## config.mk

```make
export PLATFORM = asap7
export DESIGN_NAME = ntt_bu_sched
export DESIGN_NICKNAME = d
export VERILOG_FILES = /design/src/rtl/ntt_bu_sched.sv
export SDC_FILE = /design/constraint.sdc
export NUM_CORES = 1
export LEC_CHECK = 0
export BUFFER_PORTS_ARGS = -buffer_cell BUFx4_ASAP7_75t_R
export CAP_MARGIN = 10
export CORE_MARGIN = 2
export CORE_UTILIZATION = 61
export CORNER = WC
export DETAILED_ROUTE_END_ITERATION = 16
export PLACE_DENSITY = 0.81
export SYNTH_ARGS = -nofsm -noshare
export SYNTH_HDL_FRONTEND = slang
export SYNTH_SLANG_ARGS = --single-unit
```

## constraint.sdc

```tcl
# times in ps, capacitances in fF
create_clock -name clk_i -period 1205 [get_ports clk_i]
set_input_delay 0 -clock clk_i [delete_from_list [all_inputs] [get_ports clk_i]]
set_output_delay 0 -clock clk_i [all_outputs]
set_load 1 [all_outputs]
```

## src/rtl/ntt_bu_sched.sv

```systemverilog
// ntt_bu_sched: stage/address scheduler for one 256-point Kyber NTT / iNTT.
// Issues one butterfly read per cycle, carries each butterfly's addresses
// through RD_LAT + BU_LAT cycles, then presents write-back addresses.
// Optional macro NTT_SCHED_STALL_EN adds stall_i, which pauses issue only.
module ntt_bu_sched #(
  parameter int BU_LAT = 7,
  parameter int RD_LAT = 1,
  parameter int ADDR_W = 8
) (
  input  logic              clk_i,
  input  logic              rst_i,
  input  logic              start_i,
  input  logic              mode_i,
`ifdef NTT_SCHED_STALL_EN
  input  logic              stall_i,
`endif
  output logic              busy_o,
  output logic              done_o,
  output logic              is_ntt_o,
  output logic              rd_en_o,
  output logic [ADDR_W-1:0] rd_addr_a_o,
  output logic [ADDR_W-1:0] rd_addr_b_o,
  output logic [6:0]        zeta_addr_o,
  output logic              wr_en_o,
  output logic [ADDR_W-1:0] wr_addr_a_o,
  output logic [ADDR_W-1:0] wr_addr_b_o
);

  // Handshake: none. start_i is a one-cycle pulse sampled only in IDLE;
  // rd_en_o / wr_en_o are strobes the datapath must act on in that cycle.

  localparam int L = RD_LAT + BU_LAT;  // must be >= 3
  localparam logic [ADDR_W-1:0] LEN_MAX = ADDR_W'(1 << (ADDR_W - 1));
  localparam logic [ADDR_W-1:0] LEN_MIN = ADDR_W'(2);
  localparam logic [ADDR_W-1:0] ONE_A   = ADDR_W'(1);
  localparam logic [ADDR_W-2:0] CNT_MAX = '1;
  localparam logic [2:0]        LAST_STAGE = 3'(ADDR_W - 2);

  typedef enum logic [1:0] {S_IDLE, S_ISSUE, S_DRAIN, S_DONE} state_t;

  state_t            r_state;
  logic              r_mode;
  logic              r_busy;
  logic              r_done;
  logic [2:0]        r_stage;
  logic [ADDR_W-1:0] r_len;
  logic [ADDR_W-1:0] r_start;
  logic [ADDR_W-1:0] r_off;
  logic [ADDR_W-2:0] r_cnt;
  logic [6:0]        r_k;
  logic              r_rd_en;
  logic [ADDR_W-1:0] r_rd_a;
  logic [ADDR_W-1:0] r_rd_b;
  logic [6:0]        r_zeta;
  logic [L-1:0]      r_pv;
  logic [ADDR_W-1:0] r_pa [L];
  logic [ADDR_W-1:0] r_pb [L];

  logic              w_stall;
  logic              w_inflight;
  logic [ADDR_W-1:0] w_j;
  logic              w_grp_end;

`ifdef NTT_SCHED_STALL_EN
  assign w_stall = stall_i;
`else
  assign w_stall = 1'b0;
`endif

  assign w_j       = r_start + r_off;
  assign w_grp_end = (r_off == (r_len - ONE_A));

  // DRAIN may leave in the cycle the stage's last write shifts into the
  // output register, so the next stage's first read follows that write
  // by exactly one cycle.
  assign w_inflight = r_rd_en | (|r_pv[L-3:0]);

  // Control FSM, issue counters and registered read-side outputs.
  always_ff @(posedge clk_i or posedge rst_i) begin
    if (rst_i) begin
      r_state <= S_IDLE;
      r_mode  <= 1'b0;
      r_busy  <= 1'b0;
      r_done  <= 1'b0;
      r_stage <= '0;
      r_len   <= '0;
      r_start <= '0;
      r_off   <= '0;
      r_cnt   <= '0;
      r_k     <= '0;
      r_rd_en <= 1'b0;
      r_rd_a  <= '0;
      r_rd_b  <= '0;
      r_zeta  <= '0;
    end else begin
      r_busy  <= (r_state != S_IDLE);
      r_done  <= (r_state == S_DONE);
      r_rd_en <= 1'b0;
      case (r_state)
        S_IDLE: begin
          if (start_i) begin
            r_mode  <= mode_i;
            r_stage <= '0;
            r_len   <= mode_i ? LEN_MAX : LEN_MIN;
            r_start <= '0;
            r_off   <= '0;
            r_cnt   <= '0;
            r_k     <= mode_i ? 7'd1 : 7'd127;
            r_state <= S_ISSUE;
          end
        end
        S_ISSUE: begin
          if (!w_stall) begin
            r_rd_en <= 1'b1;
            r_rd_a  <= w_j;
            r_rd_b  <= w_j + r_len;
            r_zeta  <= r_k;
            // The last group of a stage ends at 256, so r_start wraps to 0.
            if (w_grp_end) begin
              r_off   <= '0;
              r_start <= r_start + (r_len << 1);
              r_k     <= r_mode ? (r_k + 7'd1) : (r_k - 7'd1);
            end else begin
              r_off   <= r_off + ONE_A;
            end
            r_cnt <= r_cnt + (ADDR_W-1)'(1);
            if (r_cnt == CNT_MAX) begin
              r_len   <= r_mode ? (r_len >> 1) : (r_len << 1);
              r_state <= S_DRAIN;
            end
          end
        end
        S_DRAIN: begin
          if (!w_inflight) begin
            if (r_stage == LAST_STAGE) begin
              r_state <= S_DONE;
            end else begin
              r_stage <= r_stage + 3'd1;
              r_state <= S_ISSUE;
            end
          end
        end
        S_DONE:  r_state <= S_IDLE;
        default: r_state <= S_IDLE;
      endcase
    end
  end

  // Tag pipeline: each issued butterfly re-emerges as a write L cycles later.
  always_ff @(posedge clk_i or posedge rst_i) begin
    if (rst_i) begin
      r_pv <= '0;
      for (int i = 0; i < L; i++) begin
        r_pa[i] <= '0;
        r_pb[i] <= '0;
      end
    end else begin
      r_pv    <= {r_pv[L-2:0], r_rd_en};
      r_pa[0] <= r_rd_a;
      r_pb[0] <= r_rd_b;
      for (int i = 1; i < L; i++) begin
        r_pa[i] <= r_pa[i-1];
        r_pb[i] <= r_pb[i-1];
      end
    end
  end

  assign busy_o      = r_busy;
  assign done_o      = r_done;
  assign is_ntt_o    = r_mode;
  assign rd_en_o     = r_rd_en;
  assign rd_addr_a_o = r_rd_a;
  assign rd_addr_b_o = r_rd_b;
  assign zeta_addr_o = r_zeta;
  assign wr_en_o     = r_pv[L-1];
  assign wr_addr_a_o = r_pa[L-1];
  assign wr_addr_b_o = r_pb[L-1];

endmodule

```

==> impl_metrics.ini, run 1 <==
[drt]
drtPass1Iterations = 4
via_count = 7068
drc = 0
wl_m2_um = 642
drtAntennaViolNets = 0
dr.first_iter.drc_count = 198
viasPerCell = 6.24
drt-total-wl_mm = 1.87
wl_m4_um = 157
wl_m3_mm = 1.03
wire_per_inst_um = 1.65

[logic_synthesis]
synth_area_per_cell_um2 = 0.163
async_flop_share_pct = 100
syn-instance-count = 768
synth_cell_types = 43
yosys_warnings = 1
ys_ff_latch = 205
yosysSeqAreaShare_pct = 62.3
synth_top_flop_cell = DFFASRHQNx1
netlist_area_um2 = 125

[clock_tree]
cts_sinks = 205
insertion_delay_ps = 137
hold_buffers = 11
clk_pin_slew_ps = 23
post-cts-setup-buffers = 0
cts_tree = built
root_buffer = BUFx4
clockBufferDepth = 3
numCtsBuffers = 24
htreeDepth = 1

[grt]
overflow = 0
track_usage_pct = 6.74
first_global_vias = 6565
grt_pass1_wl_mm = 3.14
grt_max_degree = 100

[critical_path]
cp-start-kind = flip-flop
cp.arrival_ps = 865
slowest_stage = DFFASRHQNx1
critPathKind = flip-flop to flip-flop
crit_chain = INVx1 -> FAx1 -> INVx1 -> FAx1 -> INVx1 -> OR4x1 -> OA21x2 -> XNOR2x2 -> OA21x2 -> OA22x2 -> AND3x1
crit_required_ps = 1308
worstPathMaxFanout = 18
cpPeakStageDelay_ps = 179
crit_top_cell = INVx1
cp-end-kind = flip-flop

[final_layout]
drive_gt1_share_pct = 20.9
most-common-layout-cells = 209 x INVx1, 205 x DFFASRHQNx1, 205 x TIEHIx1
n_antenna_cell = 0
area_growth_pct = 16.8
final_common_cell = INVx1
finalNetCount = 1027
fin_cells = 1133

[timing]
setup_viol = 0
fin_tns_setup_ps = 0
hold_viol = 0
rsz0062_at_grt = no
relSlewSlack_pct = 19.1
min_period_ps = 763
fin_hold_ws_ps = 5.30
period_share_pct = 63.3
tightest_slew_ps = 259
fmax_ghz = 1.31
drv_slew = 0
finalClockSkew_ps = 10.8

[power_and_ir_drop]
power_w = 0.000628
power.leakage_nw = 1260
power_density_nw_per_um2 = 4310
ir_worst_vdd_mv = 1.39

[status]
status = complete, no violations

[placement]
dpl.cell_count = 1079
io_buffers = 47
gp_congestion = 0.568
post-dp-hpwl_mm = 1.31

[floorplanning]
core_area_um2 = 199
rows = 52
start_util_pct = 62.6
die_w_um = 18.3
dieArea_um2 = 335
ios = 48
die-height_um = 18.3

[worst_hold_path]
min_path_type = input port to asynchronous set/reset pin

[job]
drv_cap = 0
report_power, final:
group          switching [W]  internal, W
logic               0.000109     0.000106
clock network      0.0000520    0.0000831
registers          0.0000383     0.000238
total               0.000200     0.000427
cells by family (layout without fill, tap and decap cells):
group / Yosys count / count (layout) / share of synthesized area, %
buf+inv: 260 / 317 / 10.6
flops: 205 / 205 / 62.3
simple gates: 131 / 131 / 9.99
compound gates: 127 / 127 / 11.2
xor+xnor: 26 / 26 / 3.35
fa+ha+maj: 18 / 18 / 2.53
other cells: 1 / 205 / 0.0350
registers in the layout, indices dropped and copies added, names as in the netlist, 8 cells and up:
name / flops
wr_addr_a_o: 8
rd_addr_a_o: 8
rd_addr_b_o: 8
r_pa: 56
r_off: 8
r_len: 8
r_pb: 56
r_pv: 8
wr_addr_b_o: 8
per-layer routing:
| layer | vias to the layer above | GRT usage (%) |
|---|---|---|
| M7 | - | 0 |
| M4 | 62 | 1.54 |
| M1 | 2602 | - |
| M2 | 4026 | 14.9 |
| M6 | 0 | 0 |
| M5 | 2 | 1.17 |
| M3 | 376 | 15.1 |
synth_stat cells (6+ instances only):
master | number | area share [%]
OAI21x1 | 13 | 1.2
NAND2x1 | 26 | 1.8
AND3x1 | 18 | 1.3
OR2x2 | 6 | 0.42
MAJx2 | 7 | 0.74
DFFASRHQNx1 | 205 | 62
INVx1 | 211 | 7.4
FAx1 | 11 | 1.8
AND4x1 | 6 | 0.49
OR4x1 | 12 | 0.98
OA22x2 | 6 | 0.70
AOI21x1 | 6 | 0.56
OR3x1 | 25 | 1.8
BUFx2 | 39 | 2.3
AO21x1 | 35 | 2.5
NOR2x1 | 14 | 0.98
XOR2x2 | 7 | 0.90
AND2x2 | 9 | 0.63
AO32x1 | 7 | 0.65
XNOR2x2 | 18 | 2.3
OA21x2 | 38 | 3.1
layout make-up:
| type | count | area (um2) |
|---|---|---|
| tie cells | 205 | 8.97 |
| multi-input cells | 302 | 33.8 |
| repair buffers | 63 | 6.15 |
| clock buffers | 42 | 6.74 |
| well taps | 104 | 3.03 |
| inverters | 211 | 9.29 |
| flip-flops and latches | 205 | 77.7 |
| clock inverters | 1 | 0.0729 |
| fillers | 931 | 53.6 |
final timing paths:
check | start | endpoint | slack (ps) | cells past startpoint
hold reg to reg | r_pa[16] | r_pa[8] | 60 | 1
setup / recovery | is_ntt_o | r_k[5] | 442 | 11
max in group asynchronous | rst_i | r_pa[47] | 1094 | 6
setup reg to reg | is_ntt_o | r_k[5] | 442 | 11
hold / removal | rst_i | r_pb[20] | 5 | 6
min in group clk_i | start_i | r_off[0] | 25 | 7
stage by stage:
step	worst slack, ps	area, um2	util, %
CTS	452	146	73.1
detailed placement	459	138	69.3
global route	421	146	73.1
global placement	479	138	69.3
finish	442	146	73.1
floorplan	214	134	-
critical path, delay by kind of cell (launching register included):
family	cells	cell delay [ps]
compound gates	3	95
simple gates	2	96
flops	1	179
fa+ha+maj	2	136
xor+xnor	1	43
buf+inv	3	178
No activity file was read; power rests on OpenSTA's default activity.
==> inputs of run 2 (changes only) <==
- clock period: 1205 -> 710 ps (I/O delays scaled with it)
==> run 2 against run 1 <==
Final area shrank 0.24%. Critical endpoint is now rd_addr_b_o[6]. Wire length grew 3.5%. Flip-flop and latch count is the same. Non-clock buffer count is 8 higher. Register-to-register slack got worse by 380 ps. Combinational power rose by 78%. Global-route usage rose by 0.22 points. Worst hold slack gained 0.97 ps.
==> impl_metrics.ini, run 2 (synthesis results as in run 1) <==
[floorplanning]
rows = 52
start_util_pct = 62.6
ios = 48
die_w_um = 18.3
die-height_um = 18.3
core_area_um2 = 199
dieArea_um2 = 335

[clock_tree]
post-cts-setup-buffers = 0
cts_tree = built
clk_pin_slew_ps = 24
numCtsBuffers = 24
root_buffer = BUFx4
insertion_delay_ps = 136
clockBufferDepth = 3
cts_sinks = 205
htreeDepth = 1
hold_buffers = 9

[timing]
fin_hold_ws_ps = 6.26
min_period_ps = 651
rsz0062_at_grt = no
relSlewSlack_pct = 19.2
fmax_ghz = 1.54
period_share_pct = 91.6
fin_tns_setup_ps = 0
setup_viol = 0
finalClockSkew_ps = 9.91
tightest_slew_ps = 259
hold_viol = 0
drv_slew = 0

[drt]
wire_per_inst_um = 1.70
viasPerCell = 6.22
via_count = 7074
drtPass1Iterations = 4
drc = 0
drtAntennaViolNets = 0
drt-total-wl_mm = 1.94
dr.first_iter.drc_count = 183

[grt]
grt_pass1_wl_mm = 3.21
track_usage_pct = 6.96
first_global_vias = 6714
grt_max_degree = 88
overflow = 0

[final_layout]
post-route-util_pct = 72.9
n_antenna_cell = 0
fin_area_um2 = 145
finalNetCount = 1035
drive_gt1_share_pct = 21.3
area_growth_pct = 16.5
nFillCells = 917
most-common-layout-cells = 209 x INVx1, 205 x DFFASRHQNx1, 205 x TIEHIx1
reg.largest.list = r_pa x56, r_pb x56
final_common_cell = INVx1

[critical_path]
cp-end-kind = flip-flop
r2r-start = r_start[1]
r2r_end = rd_addr_b_o[6]
cp.arrival_ps = 753
critPathKind = flip-flop to flip-flop
worstPathMaxFanout = 6
crit_required_ps = 813
cp-start-kind = flip-flop
crit_end = rd_addr_b_o[6]
reg2reg_setup_slack_ps = 59
worst-r2r-cell-count = 9
setup.worst_path.start = r_start[1]

[placement]
post-dp-hpwl_mm = 1.34
gp_congestion = 0.580
io_buffers = 47
placed_cell_area_um2 = 139

[power_and_ir_drop]
power.leakage_nw = 1250
ir_worst_vdd_mv = 2.23
power_w = 0.00105
power_density_nw_per_um2 = 7190

[status]
status = complete, no violations

[worst_hold_path]
min_path_type = input port to flip-flop

[job]
drv_cap = 0
## run 2: cell types whose count changed in the layout (fill, tap and decap cells not counted)
cell	before	now
BUFx3	1	2
BUFx10	4	2
INVx6	0	1
BUFx8	31	26
INVx3	1	0
BUFx2	18	29
## run 2: area by class of cell
| cell class | instances | area, um2 | area share (%) |
|---|---|---|---|
| multi-input cells | 302 | 33.8 | 23.3 |
| well taps | 104 | 3.03 | 2.09 |
| inverters | 211 | 9.32 | 6.41 |
| flip-flops and latches | 205 | 77.7 | 53.4 |
| clock buffers | 39 | 5.74 | 3.95 |
| tie cells | 205 | 8.97 | 6.16 |
| repair buffers | 71 | 6.75 | 4.64 |
| clock inverters | 1 | 0.0875 | 0.0601 |
## run 2: layer usage
metal  part of all wire (%)  track usage (%)  routed length (um)  vias to the layer above
M1                        -                -                   -                     2614
M2                       32             14.6                 618                     4056
M3                       57             16.3                1110                      350
M4                      8.7             1.45                 168                       54
M5                      2.1             1.16                  41                        0
M6                        0                0                   0                        0
M7                        0                0                   0                        -
## run 2: how the worst min path moves through the flow
stage                     startpoint              to  slack (ps)  cells after the start
after global placement        mode_i        is_ntt_o          58                      2
after floorplan               mode_i        is_ntt_o          15                      1
after detailed placement      mode_i        is_ntt_o          58                      2
final                        start_i        r_off[0]           6                      6
after CTS                      rst_i  rd_addr_a_o[1]         0.8                      5
after global routing         start_i        r_off[0]           3                      6
## run 2: worst max-delay path, stage by stage (launching register included)
cell	delay, ps
DFFASRHQNx1	119
OR2x2	51
FAx1	105
FAx1	82
FAx1	66
INVx1	30
MAJx2	49
MAJx2	44
XNOR2x2	44
AO21x1	27
## run 2: metrics by stage
step,worst slack (ps),instances
finish,59.4,1138
global route,30.2,1138
CTS,61.5,1137
detailed placement,66.9,1088
global placement,75.4,1088
floorplan,88.7,972
## run 2: power breakdown
part	total, W	internal, W	switching [W]
clock network	0.000206	0.000118	0.0000876
logic	0.000385	0.000184	0.000200
registers	0.000456	0.000404	0.0000521
==> inputs of run 3 (changes only) <==
==> constraint.sdc (replaced) <==
# times in ps, capacitances in fF
create_clock -name clk_i -period 710 [get_ports clk_i]
set_input_delay 142 -clock clk_i [delete_from_list [all_inputs] [get_ports clk_i]]
set_output_delay 142 -clock clk_i [all_outputs]
set_load 1 [all_outputs]
==> run 3 against run 2 <==
Final area is essentially flat. Critical path type unchanged. Critical path depth unchanged. Global-route usage is 0.058 points higher. Highest routed layer unchanged. Register-to-register slack improved by 2 ps. Worst setup slack improved by 2.1 ps. Total power increased by 1.2%. Clock power grew 7%. Clock skew grew 1.1 ps. First-iteration DRC count is 27% higher. Wire length fell by 1.0%. Count of clock-buffer cells in the layout up 1. Sequential share of layout area is essentially flat. Largest cell class unchanged.
==> impl_metrics.ini, run 3 (synthesis results as in run 1) <==
[power_and_ir_drop]
p_sw_w = 0.000341
ir_worst_vdd_mv = 2.61
p_int_w = 0.000717
pwr-share-clk_pct = 20.7
power_density_nw_per_um2 = 7290
power.leakage_nw = 1250
seqPwrFrac_pct = 43.0
pwr-share-comb_pct = 36.3
power_w = 0.00106
swShare_pct = 32.2

[timing]
finalClockSkew_ps = 11.0
period_share_pct = 91.4
drv_slew = 0
min_period_ps = 649
setup_viol = 0
fmax_ghz = 1.54
relSlewSlack_pct = 22.7
fin_tns_setup_ps = 0
hold_viol = 0
tightest_slew_ps = 247
rsz0062_at_grt = no

[clock_tree]
post-cts-setup-buffers = 0
root_buffer = BUFx4
hold_buffers = 0
numCtsBuffers = 24
clk_pin_slew_ps = 24
insertion_delay_ps = 139
cts_sinks = 205
cts_tree = built
clockBufferDepth = 3
cts_resized = 0
htreeDepth = 1

[drt]
drt-total-wl_mm = 1.92
wire_per_inst_um = 1.69
dr.first_iter.drc_count = 233
drc = 0
via_count = 7136
viasPerCell = 6.30
drtAntennaViolNets = 0
drtPass1Iterations = 4

[status]
status = complete, no violations

[job]
drv_cap = 0

[floorplanning]
rows = 52
ios = 48
die-height_um = 18.3
dieArea_um2 = 335
die_w_um = 18.3
start_util_pct = 62.6
core_area_um2 = 199

[final_layout]
area_growth_pct = 16.4
reg.largest.list = r_pa x56, r_pb x56
finalNetCount = 1027
drive_gt1_share_pct = 20.8
final_common_cell = INVx1
n_antenna_cell = 0
most-common-layout-cells = 209 x INVx1, 205 x DFFASRHQNx1, 205 x TIEHIx1

[grt]
track_usage_pct = 7.02
grt_max_degree = 99
grt_pass1_wl_mm = 3.24
first_global_vias = 6772
overflow = 0

[placement]
post-dp-hpwl_mm = 1.35
gp_congestion = 0.586
io_buffers = 47

[critical_path]
cp-start-kind = flip-flop
worstPathMaxFanout = 6
crit_required_ps = 813
critPathKind = flip-flop to flip-flop
cp.arrival_ps = 751
cp-end-kind = flip-flop

[worst_hold_path]
min_path_type = input port to flip-flop
[run 3: final cells by class]
cell class	instances	area, um2
clock inverters	2	0.190
fillers	907	54.1
flip-flops and latches	205	77.7
clock buffers	40	6.21
inverters	211	9.32
repair buffers	63	6.07
tie cells	205	8.97
well taps	104	3.03
multi-input cells	302	33.8
[run 3: power by group through the flow]
stage               Sequential (W)  Combinational [W]  Clock, W
floorplan                 0.000452           0.000324         0
global placement          0.000459           0.000378         0
detailed placement        0.000461           0.000384         0
CTS                       0.000456           0.000386  0.000221
global route              0.000461           0.000406  0.000232
finish                    0.000455           0.000384  0.000220
[run 3: stage by stage]
step / util (%) / hold slack, ps / setup WS (ps) / cell area (um2) / std cells
floorplan: - / 67.2 / 86.7 / 134 / 972
global placement: 69.7 / 67.3 / 74.3 / 139 / 1090
detailed placement: 69.7 / 68.0 / 67.3 / 139 / 1090
CTS: 72.9 / 49.6 / 61.2 / 145 / 1132
global route: 72.9 / 44.4 / 34.7 / 145 / 1132
finish: 72.9 / 54.7 / 61.4 / 145 / 1132
[run 3: worst max-delay path, cell delays in order (launching register included)]
cell	delay (ps)
DFFASRHQNx1	120
OR2x2	51
FAx1	104
FAx1	79
FAx1	64
INVx1	30
MAJx2	49
MAJx2	44
XNOR2x2	44
AO21x1	27
[run 3: per-layer routing]
metal	global-route usage [%]	part of all wire, %	vias to the layer above	wire length [um]
M1	-	-	2602	-
M2	14.8	33	4098	629
M3	16.4	57	380	1100
M4	1.42	7.9	56	152
M5	1.34	2.0	0	38
M6	0	0	0	0
M7	0	0	-	0
[run 3: worst paths after layout]
check	cells past startpoint	to	slack [ps]	from
max reg2reg	9	rd_addr_b_o[6]	61	r_start[1]
max	9	rd_addr_b_o[6]	61	r_start[1]
min	2	is_ntt_o	55	mode_i
min in group asynchronous	2	wr_addr_b_o[0]	63	rst_i
max in group asynchronous	3	r_pa[44]	460	rst_i
min reg2reg	1	r_pb[50]	61	r_pb[58]
